===== config.mk =====
export PLATFORM = ihp-sg13g2
export DESIGN_NAME = status_flag_unit_flat
export DESIGN_NICKNAME = d
export VERILOG_FILES = /design/src/rtl/status_flag_unit_if.sv /design/src/rtl/status_flag_unit.sv /design/src/flat_wrapper.sv
export SDC_FILE = /design/constraint.sdc
export NUM_CORES = 1
export LEC_CHECK = 0
export CORE_UTILIZATION = 40
export DETAILED_ROUTE_END_ITERATION = 6
export DONT_BUFFER_PORTS = 1
export GPL_TIMING_DRIVEN = 1
export PLACE_DENSITY = 0.66
export SLEW_MARGIN = 5
export SYNTH_ARGS = -nofsm -noshare
export SYNTH_HDL_FRONTEND = slang
export SYNTH_SLANG_ARGS = --single-unit

===== constraint.sdc =====
create_clock -name clock -period 3.1 [get_ports clock]
set_input_delay 0.155 -clock clock [delete_from_list [all_inputs] [get_ports clock]]
set_output_delay 0.155 -clock clock [all_outputs]
set_load 0.1 [all_outputs]

===== src/rtl/status_flag_unit_if.sv =====
// Bus between the LEGv8 control unit and the status/flag unit: control word and
// ALU flags going in, status vector and sequence monitoring coming back.
interface status_flag_unit_if #(
  parameter int CW_LENGTH = 40,
  parameter int RETIRE_W  = 32
);
  logic [CW_LENGTH-1:0] ControlWord;
  logic                 alu_v;
  logic                 alu_c;
  logic                 alu_n;
  logic                 alu_z;
  logic [63:0]          b_bus;
  logic [4:0]           status;
  logic [2:0]           cur_state;
  logic [RETIRE_W-1:0]  retired;
  logic                 fault;
  logic [1:0]           fault_code;

  modport master (
    output ControlWord, alu_v, alu_c, alu_n, alu_z, b_bus,
    input  status, cur_state, retired, fault, fault_code
  );

  modport slave (
    input  ControlWord, alu_v, alu_c, alu_n, alu_z, b_bus,
    output status, cur_state, retired, fault, fault_code
  );
endinterface


===== src/rtl/status_flag_unit.sv =====
// Status register, microstate tracker, retire counter and EX watchdog that sit
// beside the LEGv8 control unit and flag illegal or stalled sequences.
module status_flag_unit #(
  parameter int CW_LENGTH     = 40,
  parameter int MAX_EX_CYCLES = 6,
  parameter int RETIRE_W      = 32
) (
  input  logic               clock,
  input  logic               reset,
  status_flag_unit_if.slave  bus
);

  localparam int EXW = $clog2(MAX_EX_CYCLES + 2);
  localparam logic [EXW-1:0] EX_LIMIT = EXW'(MAX_EX_CYCLES + 1);

  typedef enum logic [2:0] {
    ST_IF  = 3'd0,
    ST_EX0 = 3'd1,
    ST_EX1 = 3'd2,
    ST_EX2 = 3'd3,
    ST_EX3 = 3'd4,
    ST_EX4 = 3'd5,
    ST_EX5 = 3'd6,
    ST_BAD = 3'd7
  } state_e;

  logic [CW_LENGTH-1:0] cw_s;
  logic [2:0]           ns_s;
  logic                 sl_s;
  logic                 zl_s;
  logic                 illegal_s;
  logic                 expire_s;

  logic [4:0]           status_q,  status_d;
  state_e               state_q,   state_d;
  logic [RETIRE_W-1:0]  retired_q, retired_d;
  logic                 fault_q,   fault_d;
  logic [1:0]           code_q,    code_d;
  logic [EXW-1:0]       ex_q,      ex_d;

  assign cw_s = bus.ControlWord;
  assign ns_s = cw_s[36:34];
  assign sl_s = cw_s[15];
  assign zl_s = cw_s[16];

  // State register; reset beats everything, including a fault being raised.
  always_ff @(posedge clock) begin
    if (reset) begin
      status_q  <= 5'd0;
      state_q   <= ST_IF;
      retired_q <= '0;
      fault_q   <= 1'b0;
      code_q    <= 2'b00;
      ex_q      <= '0;
    end else begin
      status_q  <= status_d;
      state_q   <= state_d;
      retired_q <= retired_d;
      fault_q   <= fault_d;
      code_q    <= code_d;
      ex_q      <= ex_d;
    end
  end

  // Next-state logic for flags, microstate, retire count, watchdog and fault.
  always_comb begin
    status_d  = status_q;
    state_d   = state_q;
    retired_d = retired_q;
    fault_d   = fault_q;
    code_d    = code_q;
    ex_d      = ex_q;
    illegal_s = 1'b0;
    expire_s  = 1'b0;

    if (sl_s) begin
      status_d[3:0] = {bus.alu_v, bus.alu_c, bus.alu_n, bus.alu_z};
    end else begin
      status_d[3:0] = status_q[3:0];
    end

    if (zl_s) begin
      status_d[4] = (bus.b_bus == 64'd0);
    end else begin
      status_d[4] = status_q[4];
    end

    // Watchdog saturates at the limit, so a stalled instruction stays parked
    // in IF until the control unit finally returns to IF itself.
    if (ns_s == 3'd0) begin
      ex_d = '0;
    end else if (ex_q == EX_LIMIT) begin
      ex_d = EX_LIMIT;
    end else begin
      ex_d = ex_q + {{(EXW-1){1'b0}}, 1'b1};
    end

    illegal_s = (ns_s == 3'd7);
    expire_s  = (ns_s != 3'd0) && (ex_d == EX_LIMIT);

    case (state_e'(ns_s))
      ST_BAD:  state_d = ST_IF;
      default: state_d = expire_s ? ST_IF : state_e'(ns_s);
    endcase

    if ((state_q != ST_IF) && (ns_s == 3'd0)) begin
      retired_d = retired_q + {{(RETIRE_W-1){1'b0}}, 1'b1};
    end else begin
      retired_d = retired_q;
    end

    // Only the first fault is recorded; illegal NS outranks a timeout.
    if (illegal_s || expire_s) begin
      fault_d = 1'b1;
      if (!fault_q) begin
        code_d = illegal_s ? 2'b01 : 2'b10;
      end else begin
        code_d = code_q;
      end
    end else begin
      fault_d = fault_q;
      code_d  = code_q;
    end
  end

  assign bus.status     = status_q;
  assign bus.cur_state  = state_q;
  assign bus.retired    = retired_q;
  assign bus.fault      = fault_q;
  assign bus.fault_code = code_q;

endmodule


===== src/flat_wrapper.sv =====
// flat-port wrapper written by rule: the top's interface ports become plain ports
module status_flag_unit_flat 
#(
  parameter int CW_LENGTH     = 40,
  parameter int MAX_EX_CYCLES = 6,
  parameter int RETIRE_W      = 32
)
  (clock, reset, bus_ControlWord, bus_alu_v, bus_alu_c, bus_alu_n, bus_alu_z, bus_b_bus, bus_status, bus_cur_state, bus_retired, bus_fault, bus_fault_code);
  status_flag_unit_if #(.CW_LENGTH(CW_LENGTH), .RETIRE_W(RETIRE_W)) bus_i ();
  input  logic clock;
  input  logic reset;
  input wire logic [$bits(bus_i.ControlWord)-1:0] bus_ControlWord;
  input wire logic [$bits(bus_i.alu_v)-1:0] bus_alu_v;
  input wire logic [$bits(bus_i.alu_c)-1:0] bus_alu_c;
  input wire logic [$bits(bus_i.alu_n)-1:0] bus_alu_n;
  input wire logic [$bits(bus_i.alu_z)-1:0] bus_alu_z;
  input wire logic [$bits(bus_i.b_bus)-1:0] bus_b_bus;
  output wire logic [$bits(bus_i.status)-1:0] bus_status;
  output wire logic [$bits(bus_i.cur_state)-1:0] bus_cur_state;
  output wire logic [$bits(bus_i.retired)-1:0] bus_retired;
  output wire logic [$bits(bus_i.fault)-1:0] bus_fault;
  output wire logic [$bits(bus_i.fault_code)-1:0] bus_fault_code;
  assign bus_i.ControlWord = bus_ControlWord;
  assign bus_i.alu_v = bus_alu_v;
  assign bus_i.alu_c = bus_alu_c;
  assign bus_i.alu_n = bus_alu_n;
  assign bus_i.alu_z = bus_alu_z;
  assign bus_i.b_bus = bus_b_bus;
  assign bus_status = bus_i.status;
  assign bus_cur_state = bus_i.cur_state;
  assign bus_retired = bus_i.retired;
  assign bus_fault = bus_i.fault;
  assign bus_fault_code = bus_i.fault_code;
  status_flag_unit #(.CW_LENGTH(CW_LENGTH), .MAX_EX_CYCLES(MAX_EX_CYCLES), .RETIRE_W(RETIRE_W)) u_core (.clock(clock), .reset(reset), .bus(bus_i));
endmodule

==> results of run 1 <==
-- stage by stage --
stage | cells | worst slack (ps)
after floorplan | 302 | 1495
after global placement | 296 | 936.5
after detailed placement | 296 | 886.2
after CTS | 311 | 832.4
after global routing | 317 | 651.3
final | 317 | 865.7
-- metal layers --
| layer | part of all wire | up-vias | global-route usage | wire (um) |
|---|---|---|---|---|
| Metal5 | 0.00034 | - | 0 | 3 |
| Metal4 | 0.0085 | 2 | 0.0007101 | 76 |
| Metal3 | 0.50 | 21 | 0.1081 | 4494 |
| Metal2 | 0.49 | 876 | 0.1439 | 4350 |
| Metal1 | - | 1032 | - | - |
-- registers in the layout, summed over array words and instances (netlist names) --
name,count
u_core.bus.retired,32
u_core.ex_q,3
u_core.bus.status,5
u_core.bus.cur_state,3
u_core.bus.fault,1
u_core.bus.fault_code,2
-- report_power, final --
| group | internal [uW] | switching (uW) |
|---|---|---|
| Combinational | 12.1 | 18.8 |
| Sequential | 812 | 31.7 |
| Clock | 109 | 132 |
| Total | 933 | 183 |
-- final cells by class --
type,instances,area (sq um)
fillers,627,5781
flip-flops and latches,46,2253
multi-input cells,188,1961
tie cells,46,333.8
repair buffers,17,159.7
clock buffers,9,130.6
inverters,9,48.99
clock inverters,2,10.89
-- worst max-delay path by stage --
stage | startpoint | to | slack (ps) | cells past startpoint
finish | u_core.bus.retired[10] | u_core.bus.retired[25] | 870 | 7
global route | u_core.bus.retired[10] | u_core.bus.retired[24] | 650 | 7
CTS | u_core.bus.retired[10] | u_core.bus.retired[25] | 830 | 7
detailed placement | u_core.bus.retired[10] | u_core.bus.retired[25] | 890 | 7
global placement | u_core.bus.retired[10] | u_core.bus.retired[25] | 940 | 7
floorplan | u_core.bus.retired[13] | u_core.bus.retired[31] | 1500 | 7
-- cells by family after synthesis --
| logic type | Yosys count | synth area share |
|---|---|---|
| compound gates | 33 | 0.06825 |
| other cells | 1 | 0.001635 |
| mux | 1 | 0.004087 |
| simple gates | 133 | 0.3008 |
| flops | 46 | 0.5076 |
| xor+xnor | 21 | 0.06866 |
| buf+inv | 22 | 0.04904 |
-- layout by cell type (no fill, tap or decap), types with 9 or more instances in the layout --
| cell type | n |
|---|---|
| dfrbpq_1 | 46 |
| tiehi | 46 |
| nor2_1 | 29 |
| nor4_1 | 22 |
| a21oi_1 | 19 |
| nand4_1 | 17 |
| nand2_1 | 13 |
| o21ai_1 | 13 |
| buf_1 | 13 |
| xnor2_1 | 11 |
| inv_1 | 11 |
| nand3_1 | 11 |
| xor2_1 | 10 |
| or3_2 | 9 |
| buf_4 | 9 |
-- what timing repair did --
action,CTS,global route
resized for setup,0,0
endpoints found under the hold margin,40,0
hold buffers,4,0
==> impl_metrics.tcl, run 1 <==
set metrics [dict create \
    status "completed" \
    worst_path_max_delay_cell "dfrbpq_1" \
    clock_root_cell "buf_4" \
    clock.fmax_mhz 447.6 \
    max_stage_delay_ps 500 \
    critical_path_data_required_time_ps 3200 \
    final_cell_area_sq_um 4899 \
    nature_of_the_critical_path_startpoint "flip-flop" \
    clkLatencyLatePin_ps 230 \
    netlist.area_leader.share 0.5076 \
    avgViaCountPerCell 6.091 \
    synthTopCellsByCount "dfrbpq_1 (46), nor2_1 (29), nor4_1 (22)" \
    initialDrtViolationCount 129 \
    drc 0 \
    post_synth_inst_count 257 \
    regToRegSetupSlack_ps 870 \
    critical_path.reg2reg.endpoint "u_core.bus.retired[25]" \
    dieWidth_um 140.4 \
    cts.sink_count 46 \
    setup_viol 0 \
    synth_top_area_cell "dfrbpq_1" \
    crit_path_cell_trace "nand3_1, nor4_2, nand3_1, buf_1, buf_1, or3_2, a21oi_1" \
    holdWs_ps 31.14 \
    antenna_found_initial 0 \
    tritoncts.num_buffers 9 \
    syn-cell-area_sq_um 4440 \
    rsz0062_at_grt "false" \
    final_max_slew_viol_count 0 \
    insertedDiodeCount 0 \
    cp_num_buf_inv 2 \
    hold_viol 0 \
    worst_ep_arrival_time_ps 2340 \
    floorplan.initialDensity 0.4157 \
    drive_gt1_frac 0.07886 \
    ys.flop_type "dfrbpq_1" \
    first_pass_grt_wire_length_um 13440 \
    max_slew.worst_pin.slew_ps 532.5 \
    crit_type "reg -> reg" \
    ant_nets 0 \
    detailedPlacementHpwl_um 6860 \
    placeableCoreArea_sq_um 10680 \
    floorplan.die.height_um 140.4 \
    yosysWarnings 1 \
    r2r_start "u_core.bus.retired[10]" \
    grt_pass1_vias 1971 \
    wirelength_um 8925 \
    relative_max_transition_margin 0.7876 \
    ys_seq_elements 46 \
    cts_tree "built" \
    cp_max_fo 8 \
    h-tree-depth 3 \
    overall_global_routing_usage 0.06222 \
    yosys.cell_types.count 32 \
    power_density_over_the_cells_nw_per_um2 227.9 \
    min-delay-path-class "in -> reg" \
    detailroute.via_count 1931 \
    avgRoutedWirePerCell_um 28.15 \
    hp-start "bus_ControlWord[15]" \
    worstSetupEndpointType "flip-flop" \
    globalRouteOverflowTotal 0 \
    worst_ir_drop_vdd_v 0.001495 \
    most_common_cell_in_the_synthesized_netlist "dfrbpq_1" \
    syn2layout_area_growth_pct 10.34 \
    postPlaceCellArea_sq_um 4648 \
    post-route-util 0.4587 \
    dieArea_sq_um 19700 \
    setup_total_negative_slack_ps 0 \
    ys_seq_area_frac 0.5076 \
    worst_reg2reg_path_length_in_cells 7 \
    final.min_clock_period_ps 2234 \
    cp_top_family "simple AND/OR/NAND/NOR gates" \
    nNetsFinal 427 \
    yosys-top-cells-area "dfrbpq_1 (51%), nor4_1 (5.4%), nor2_1 (4.7%)" \
    drtPass1Iterations 4 \
    post_cts.repair.setup_buffers 0 \
    worstHoldPathCells 2 \
    grt_start_max_net_pins 38 \
    total_power_uw 1116 \
    max-clock-path-buffers 2 \
    power.static_leakage_uw 0.3780 \
    finalCritPeriodShare 0.7208 \
    timing.max_cap.violations 0 \
    io-pin-count 153 \
    buffer_ports.inserted 0 \
    timing.hold.worst_endpoint "u_core.bus.status[0]" \
    synth.avg_cell_area_sq_um 17.28 \
    clock_transition_at_the_registers_of_the_reported_paths_ps 50 \
    skew_ps 6.574 \
    taps 0 \
    number_of_max_fanout_violations_in_the_final_report 0 \
    final_weighted_congestion_in_routability_driven_placement 0.7465 \
    row_count 27 \
]
No activity file was read; power rests on OpenSTA's default activity.
==> run 2: changes to the inputs <==
ABC_AREA = 1   (was default)
PLACE_DENSITY = 0.69   (was 0.66)
clock period = 2 ns   (was 3.1 ns; I/O delays follow)
==> run 2 against run 1 <==
Critical path type unchanged. Wire length grew 0.75%. Sequential share of layout area fell by 0.49 points. Total power increased by 56%. Hold slack worse by 17 ps. Clock skew barely moved. Register-to-register slack got worse by 610 ps.
==> impl_metrics.tcl, run 2 <==
set metrics [dict create \
    status "completed" \
    muxShareOfSynthArea 0 \
    netlist.area_leader.share 0.5597 \
    timing.max_cap.violations 0 \
    detailedPlacementHpwl_um 7016 \
    p_comb_frac 0.044 \
    max-clock-path-buffers 2 \
    post_synth_inst_count 261 \
    synth.avg_cell_area_sq_um 15.43 \
    crit_type "reg -> reg" \
    ys_seq_elements 46 \
    final_max_slew_viol_count 0 \
    ctsHoldBuffers 12 \
    floorplan.initialDensity 0.4103 \
    worstSetupEndpointType "flip-flop" \
    min-delay-path-class "in -> reg" \
    power_switching_share 0.1642 \
    clock.fmax_mhz 574.8 \
    dieArea_sq_um 18310 \
    routed-wl-metal4_um 118 \
    wirelength_um 8992 \
    p_switching_uw 285.8 \
    syn-cell-area_sq_um 4026 \
    worst_ep_arrival_time_ps 1850 \
    numPlacedInstances 337 \
    drtPass1Iterations 4 \
    relative_max_transition_margin 0.8106 \
    clkLatencyLatePin_ps 230 \
    max_stage_delay_ps 240 \
    detailroute.via_count 1985 \
    yosysWarnings 1 \
    setup_total_negative_slack_ps 0 \
    initialDrtViolationCount 123 \
    nature_of_the_critical_path_startpoint "flip-flop" \
    drc 0 \
    avgRoutedWirePerCell_um 24.64 \
    synth_simple_gate_area_share 0.3231 \
    first_pass_grt_wire_length_um 13570 \
    holdWs_ps 13.89 \
    grt_start_max_net_pins 30 \
    wl_metal2_um 4641 \
    largest_family_of_logic_cells_by_synthesized_area "simple AND/OR/NAND/NOR gates" \
    dieWidth_um 135.3 \
    yosys-top-cells-area "dfrbpq_1 (56%), nor2_1 (6.7%), nor3_1 (6.3%)" \
    power.static_leakage_uw 0.3178 \
    cts_tree "built" \
    number_of_max_fanout_violations_in_the_final_report 0 \
    most_common_cell_in_the_synthesized_netlist "dfrbpq_1" \
    overall_global_routing_usage 0.06906 \
    count_of_placed_standard_cells_in_the_final_layout_fillers_left_out 365 \
    cp_common_cell "nor3_2" \
    grt_pass1_vias 2056 \
    post_cts_resize_count 0 \
    post_cts.repair.setup_buffers 0 \
    max_slew.worst_pin.slew_ps 475.0 \
    seqPwrFrac 0.744 \
    floorplan.die.height_um 135.3 \
    cts.sink_count 46 \
    yosys.cell_types.count 23 \
    worst_ir_drop_vdd_v 0.001960 \
    buffer_ports.inserted 0 \
    final_weighted_congestion_in_routability_driven_placement 0.7499 \
    cp_max_fo 6 \
    hold_viol 0 \
    ant_nets 0 \
    clock_transition_at_the_registers_of_the_reported_paths_ps 50 \
    placeableCoreArea_sq_um 9812 \
    crit_path_cell_trace "nand2_1, or2_1, nor3_2, nand4_1, nor3_2, nand4_1, nor3_2, nand3_1, nand2_1, nor2b_2" \
    clock_power_share 0.212 \
    avgViaCountPerCell 5.438 \
    power_density_over_the_cells_nw_per_um2 351.5 \
    nNetsFinal 475 \
    h-tree-depth 3 \
    final.min_clock_period_ps 1740 \
    taps 0 \
    ys_seq_area_frac 0.5597 \
    mostFrequentLayoutCells "dfrbpq_1 (46), tiehi (46), inv_1 (43), buf_1 (40), nor2_1 (37)" \
    clock_root_cell "buf_4" \
    largest_register_ffs 32 \
    synthTopCellsByCount "dfrbpq_1 (46), inv_1 (41), nor2_1 (37)" \
    antenna_found_initial 0 \
    synth_xor_area_frac 0 \
    io-pin-count 153 \
    finalCritPeriodShare 0.8699 \
    row_count 26 \
    worst_path_max_delay_cell "nand4_1" \
    globalRouteOverflowTotal 0 \
    syn2layout_area_growth_pct 22.98 \
    rsz0062_at_grt "false" \
    power_report.internal_total_uw 1454 \
    skew_ps 6.298 \
    setup_viol 0 \
    synth_top_area_cell "dfrbpq_1" \
    tritoncts.num_buffers 9 \
    post-route-util 0.5046 \
    synth-compound-area-share 0.05273 \
    insertedDiodeCount 0 \
    ys.flop_type "dfrbpq_1" \
    routed-wl-metal3_um 4232 \
    drive_gt1_frac 0.04110 \
    critical_path_data_required_time_ps 2110 \
]
run 2: logic make-up (layout without fill, tap and decap cells):
| group | count (synthesis) | in the layout |
|---|---|---|
| DFF | 46 | 46 |
| and+or+nand+nor | 146 | 146 |
| AOI/OAI and AO/OA | 23 | 23 |
| other | 1 | 46 |
| buffers and inverters | 45 | 104 |
run 2: worst paths after layout:
path	from	end	slack, ps	cells after the start
max	u_core.bus.retired[3]	u_core.bus.retired[25]	260	10
min	bus_ControlWord[15]	u_core.bus.status[0]	10	2
max reg2reg	u_core.bus.retired[3]	u_core.bus.retired[25]	260	10
min reg2reg	u_core.ex_q[0]	u_core.ex_q[0]	290	1
run 2: power groups by stage:
| stage | Clock (uW) | Sequential [uW] | Combinational, uW |
|---|---|---|---|
| floorplan | 0 | 1320 | 34.6 |
| global placement | 0 | 1310 | 51.9 |
| detailed placement | 0 | 1310 | 52.9 |
| CTS | 385 | 1300 | 73.2 |
| global route | 428 | 1290 | 86.9 |
| finish | 368 | 1300 | 76.9 |
run 2: critical path: cells and delay by family, from the launching register on:
family | cells | cell delay [ps]
and+or+nand+nor | 10 | 1420
DFF | 1 | 210
run 2: stage by stage:
stage	power [uW]	setup WS, ps	instance area (sq um)
floorplan	1360	148.6	4353
global placement	1364	302.1	4578
detailed placement	1365	261.2	4578
CTS	1754	240.7	4915
global route	1809	54.84	4952
finish	1741	260.2	4952
run 2: per-layer routing:
| metal | up-vias | part of all wire | track usage |
|---|---|---|---|
| Metal1 | 1069 | - | - |
| Metal3 | 33 | 0.47 | 0.1101 |
| Metal5 | - | 0 | 0 |
| Metal2 | 883 | 0.52 | 0.1733 |
| Metal4 | 0 | 0.013 | 0 |
run 2: final cells by class:
type                    count  area [sq um]
fillers                   585          4861
clock buffers               9         130.6
tie cells                  46         333.8
inverters                  41         223.2
clock inverters             2         10.89
repair buffers             52         486.3
multi-input cells         169          1513
flip-flops and latches     46          2253
==> run 3: changes to the inputs <==
GPL_ROUTABILITY_DRIVEN = 1   (was default)
PLACE_DENSITY = default   (was 0.69)
REMOVE_ABC_BUFFERS = 1   (was default)
==> run 3 against run 2 <==
Sequential cell count is the same. Via count is 1.5% lower. Die area did not move. Wire length fell by 0.48%. Maximum frequency shrank 0.75%. Sequential power about the same. Non-clock buffer count decreased by 4. Count of clock-buffer cells in the layout is the same. Largest cell class unchanged. Cell count down 1.1%. Hold slack worse by 3.0 ps. Final area down 0.95%. Global-route usage grew 0.068 points.
==> impl_metrics.tcl, run 3 (synthesis gave the netlist of run 2 again) <==
set metrics [dict create \
    status "completed" \
    worst_ir_drop_vdd_v 0.004141 \
    r2r_start "u_core.bus.retired[3]" \
    first_pass_grt_wire_length_um 13820 \
    avgRoutedWirePerCell_um 24.79 \
    nature_of_the_critical_path_startpoint "flip-flop" \
    regToRegSetupSlack_ps 250 \
    wirelength_um 8949 \
    largest_register_ffs 32 \
    io-pin-count 153 \
    taps 0 \
    worst_reg2reg_path_length_in_cells 14 \
    drc 0 \
    overall_global_routing_usage 0.06974 \
    initialDrtViolationCount 108 \
    nNetsFinal 471 \
    nFillCells 593 \
    worst_ep_arrival_time_ps 1850 \
    dp_slack_ps 251.4 \
    cp_max_fo 3 \
    floorplan.die.height_um 135.3 \
    insertedDiodeCount 0 \
    syn2layout_area_growth_pct 21.81 \
    placeableCoreArea_sq_um 9812 \
    h-tree-depth 3 \
    floorplan.initialDensity 0.4103 \
    rsz0062_at_grt "false" \
    row_count 26 \
    critical_path_data_required_time_ps 2090 \
    final_max_slew_viol_count 0 \
    detailroute.via_count 1956 \
    cts.sink_count 46 \
    timing.hold.worst_endpoint "u_core.bus.status[0]" \
    detailedPlacementHpwl_um 7197 \
    post_cts.repair.setup_buffers 0 \
    mostFrequentLayoutCells "dfrbpq_1 (46), tiehi (46), inv_1 (43), buf_1 (38), nor2_1 (37)" \
    drtPass1Iterations 4 \
    clock.fmax_mhz 570.5 \
    routed-wl-metal4_um 133 \
    tritoncts.num_buffers 9 \
    routed-wl-metal3_um 3487 \
    final.min_clock_period_ps 1753 \
    grt_start_max_net_pins 31 \
    clock_root_cell "buf_4" \
    setup_viol 0 \
    max-clock-path-buffers 2 \
    fin_ws_ps 247.0 \
    globalRouteOverflowTotal 0 \
    final_weighted_congestion_in_routability_driven_placement 0.5046 \
    drive_gt1_frac 0.04155 \
    clkLatencyLatePin_ps 230 \
    dieArea_sq_um 18310 \
    dieWidth_um 135.3 \
    hp-start "bus_ControlWord[15]" \
    finalCritPeriodShare 0.8765 \
    clock_transition_at_the_registers_of_the_reported_paths_ps 50 \
    antenna_found_initial 0 \
    hold_viol 0 \
    cts_tree "built" \
    setup_total_negative_slack_ps 0 \
    worstHoldPathCells 2 \
    crit_type "reg -> reg" \
    min-delay-path-class "in -> reg" \
    number_of_max_fanout_violations_in_the_final_report 0 \
    avgViaCountPerCell 5.418 \
    relative_max_transition_margin 0.8121 \
    buffer_ports.inserted 0 \
    power_density_over_the_cells_nw_per_um2 354.2 \
    power.static_leakage_uw 0.3196 \
    skew_ps 3.922 \
    max_slew.worst_pin.slew_ps 471.2 \
    worstSetupEndpointType "flip-flop" \
    critical_path.reg2reg.endpoint "u_core.bus.retired[12]" \
    grt_pass1_vias 2081 \
    ant_nets 0 \
    timing.max_cap.violations 0 \
    wl_metal2_um 5328 \
    post-route-util 0.4998 \
]
-- run 3: final cells by class --
cell class                 instances  area (sq um)  area share
sequential                        46          2253      0.4595
tie                               46         333.8     0.06807
inverter                          41         223.2     0.04550
multi-input combinational        169          1513      0.3085
clock inverter                     2         10.89    0.002220
timing repair buffer              48         439.1     0.08953
clock buffer                       9         130.6     0.02664
-- run 3: power breakdown --
group          internal (uW)  switching, uW  total, uW
Clock                    168            198        366
Combinational           25.0           49.7       74.7
Sequential              1260           36.6       1300
-- run 3: critical path, stage by stage, from the launching register on --
cell and delay [ps]:
dfrbpq_1 190, buf_1 370, nand2_1 120, inv_1 80
nand2_1 60, inv_1 70, nand2_1 50, inv_1 70
and3_1 130, nand2_1 70, nor2b_1 80, nand2_1 80
nor2_1 90, nor2_1 50, nor3_1 110
-- run 3: worst max path at each step --
stage / from / endpoint / slack [ps] / depth (start not counted)
6_report: u_core.bus.retired[3] / u_core.bus.retired[12] / 250 / 14
5_1_grt: u_core.bus.retired[5] / u_core.bus.retired[25] / 3 / 10
3_3_place_gp: u_core.bus.retired[5] / u_core.bus.retired[25] / 270 / 10
3_5_place_dp: u_core.bus.retired[5] / u_core.bus.retired[25] / 250 / 10
2_1_floorplan: u_core.bus.retired[5] / u_core.bus.retired[25] / 150 / 10
4_1_cts: u_core.bus.retired[5] / u_core.bus.retired[25] / 230 / 10
-- run 3: timing repair --
item	in CTS	in global routing
hold buffers	10	0
resized for setup	0	0
endpoints found under the hold margin	37	0
-- run 3: layer usage --
metal,global-route usage,part of all wire
Metal2,0.1888,0.60
Metal4,0,0.015
Metal5,0,0
Metal3,0.1006,0.39
-- run 3: through the flow --
stage | hold WS (ps) | cell area (sq um) | total power, uW | instances
final | 10.89 | 4904 | 1737 | 361
after global routing | 1.840 | 4904 | 1802 | 361
after CTS | 1.236 | 4868 | 1747 | 356
after detailed placement | 176.6 | 4563 | 1366 | 335
after global placement | 176.3 | 4563 | 1364 | 335
after floorplan | 152.7 | 4324 | 1355 | 302
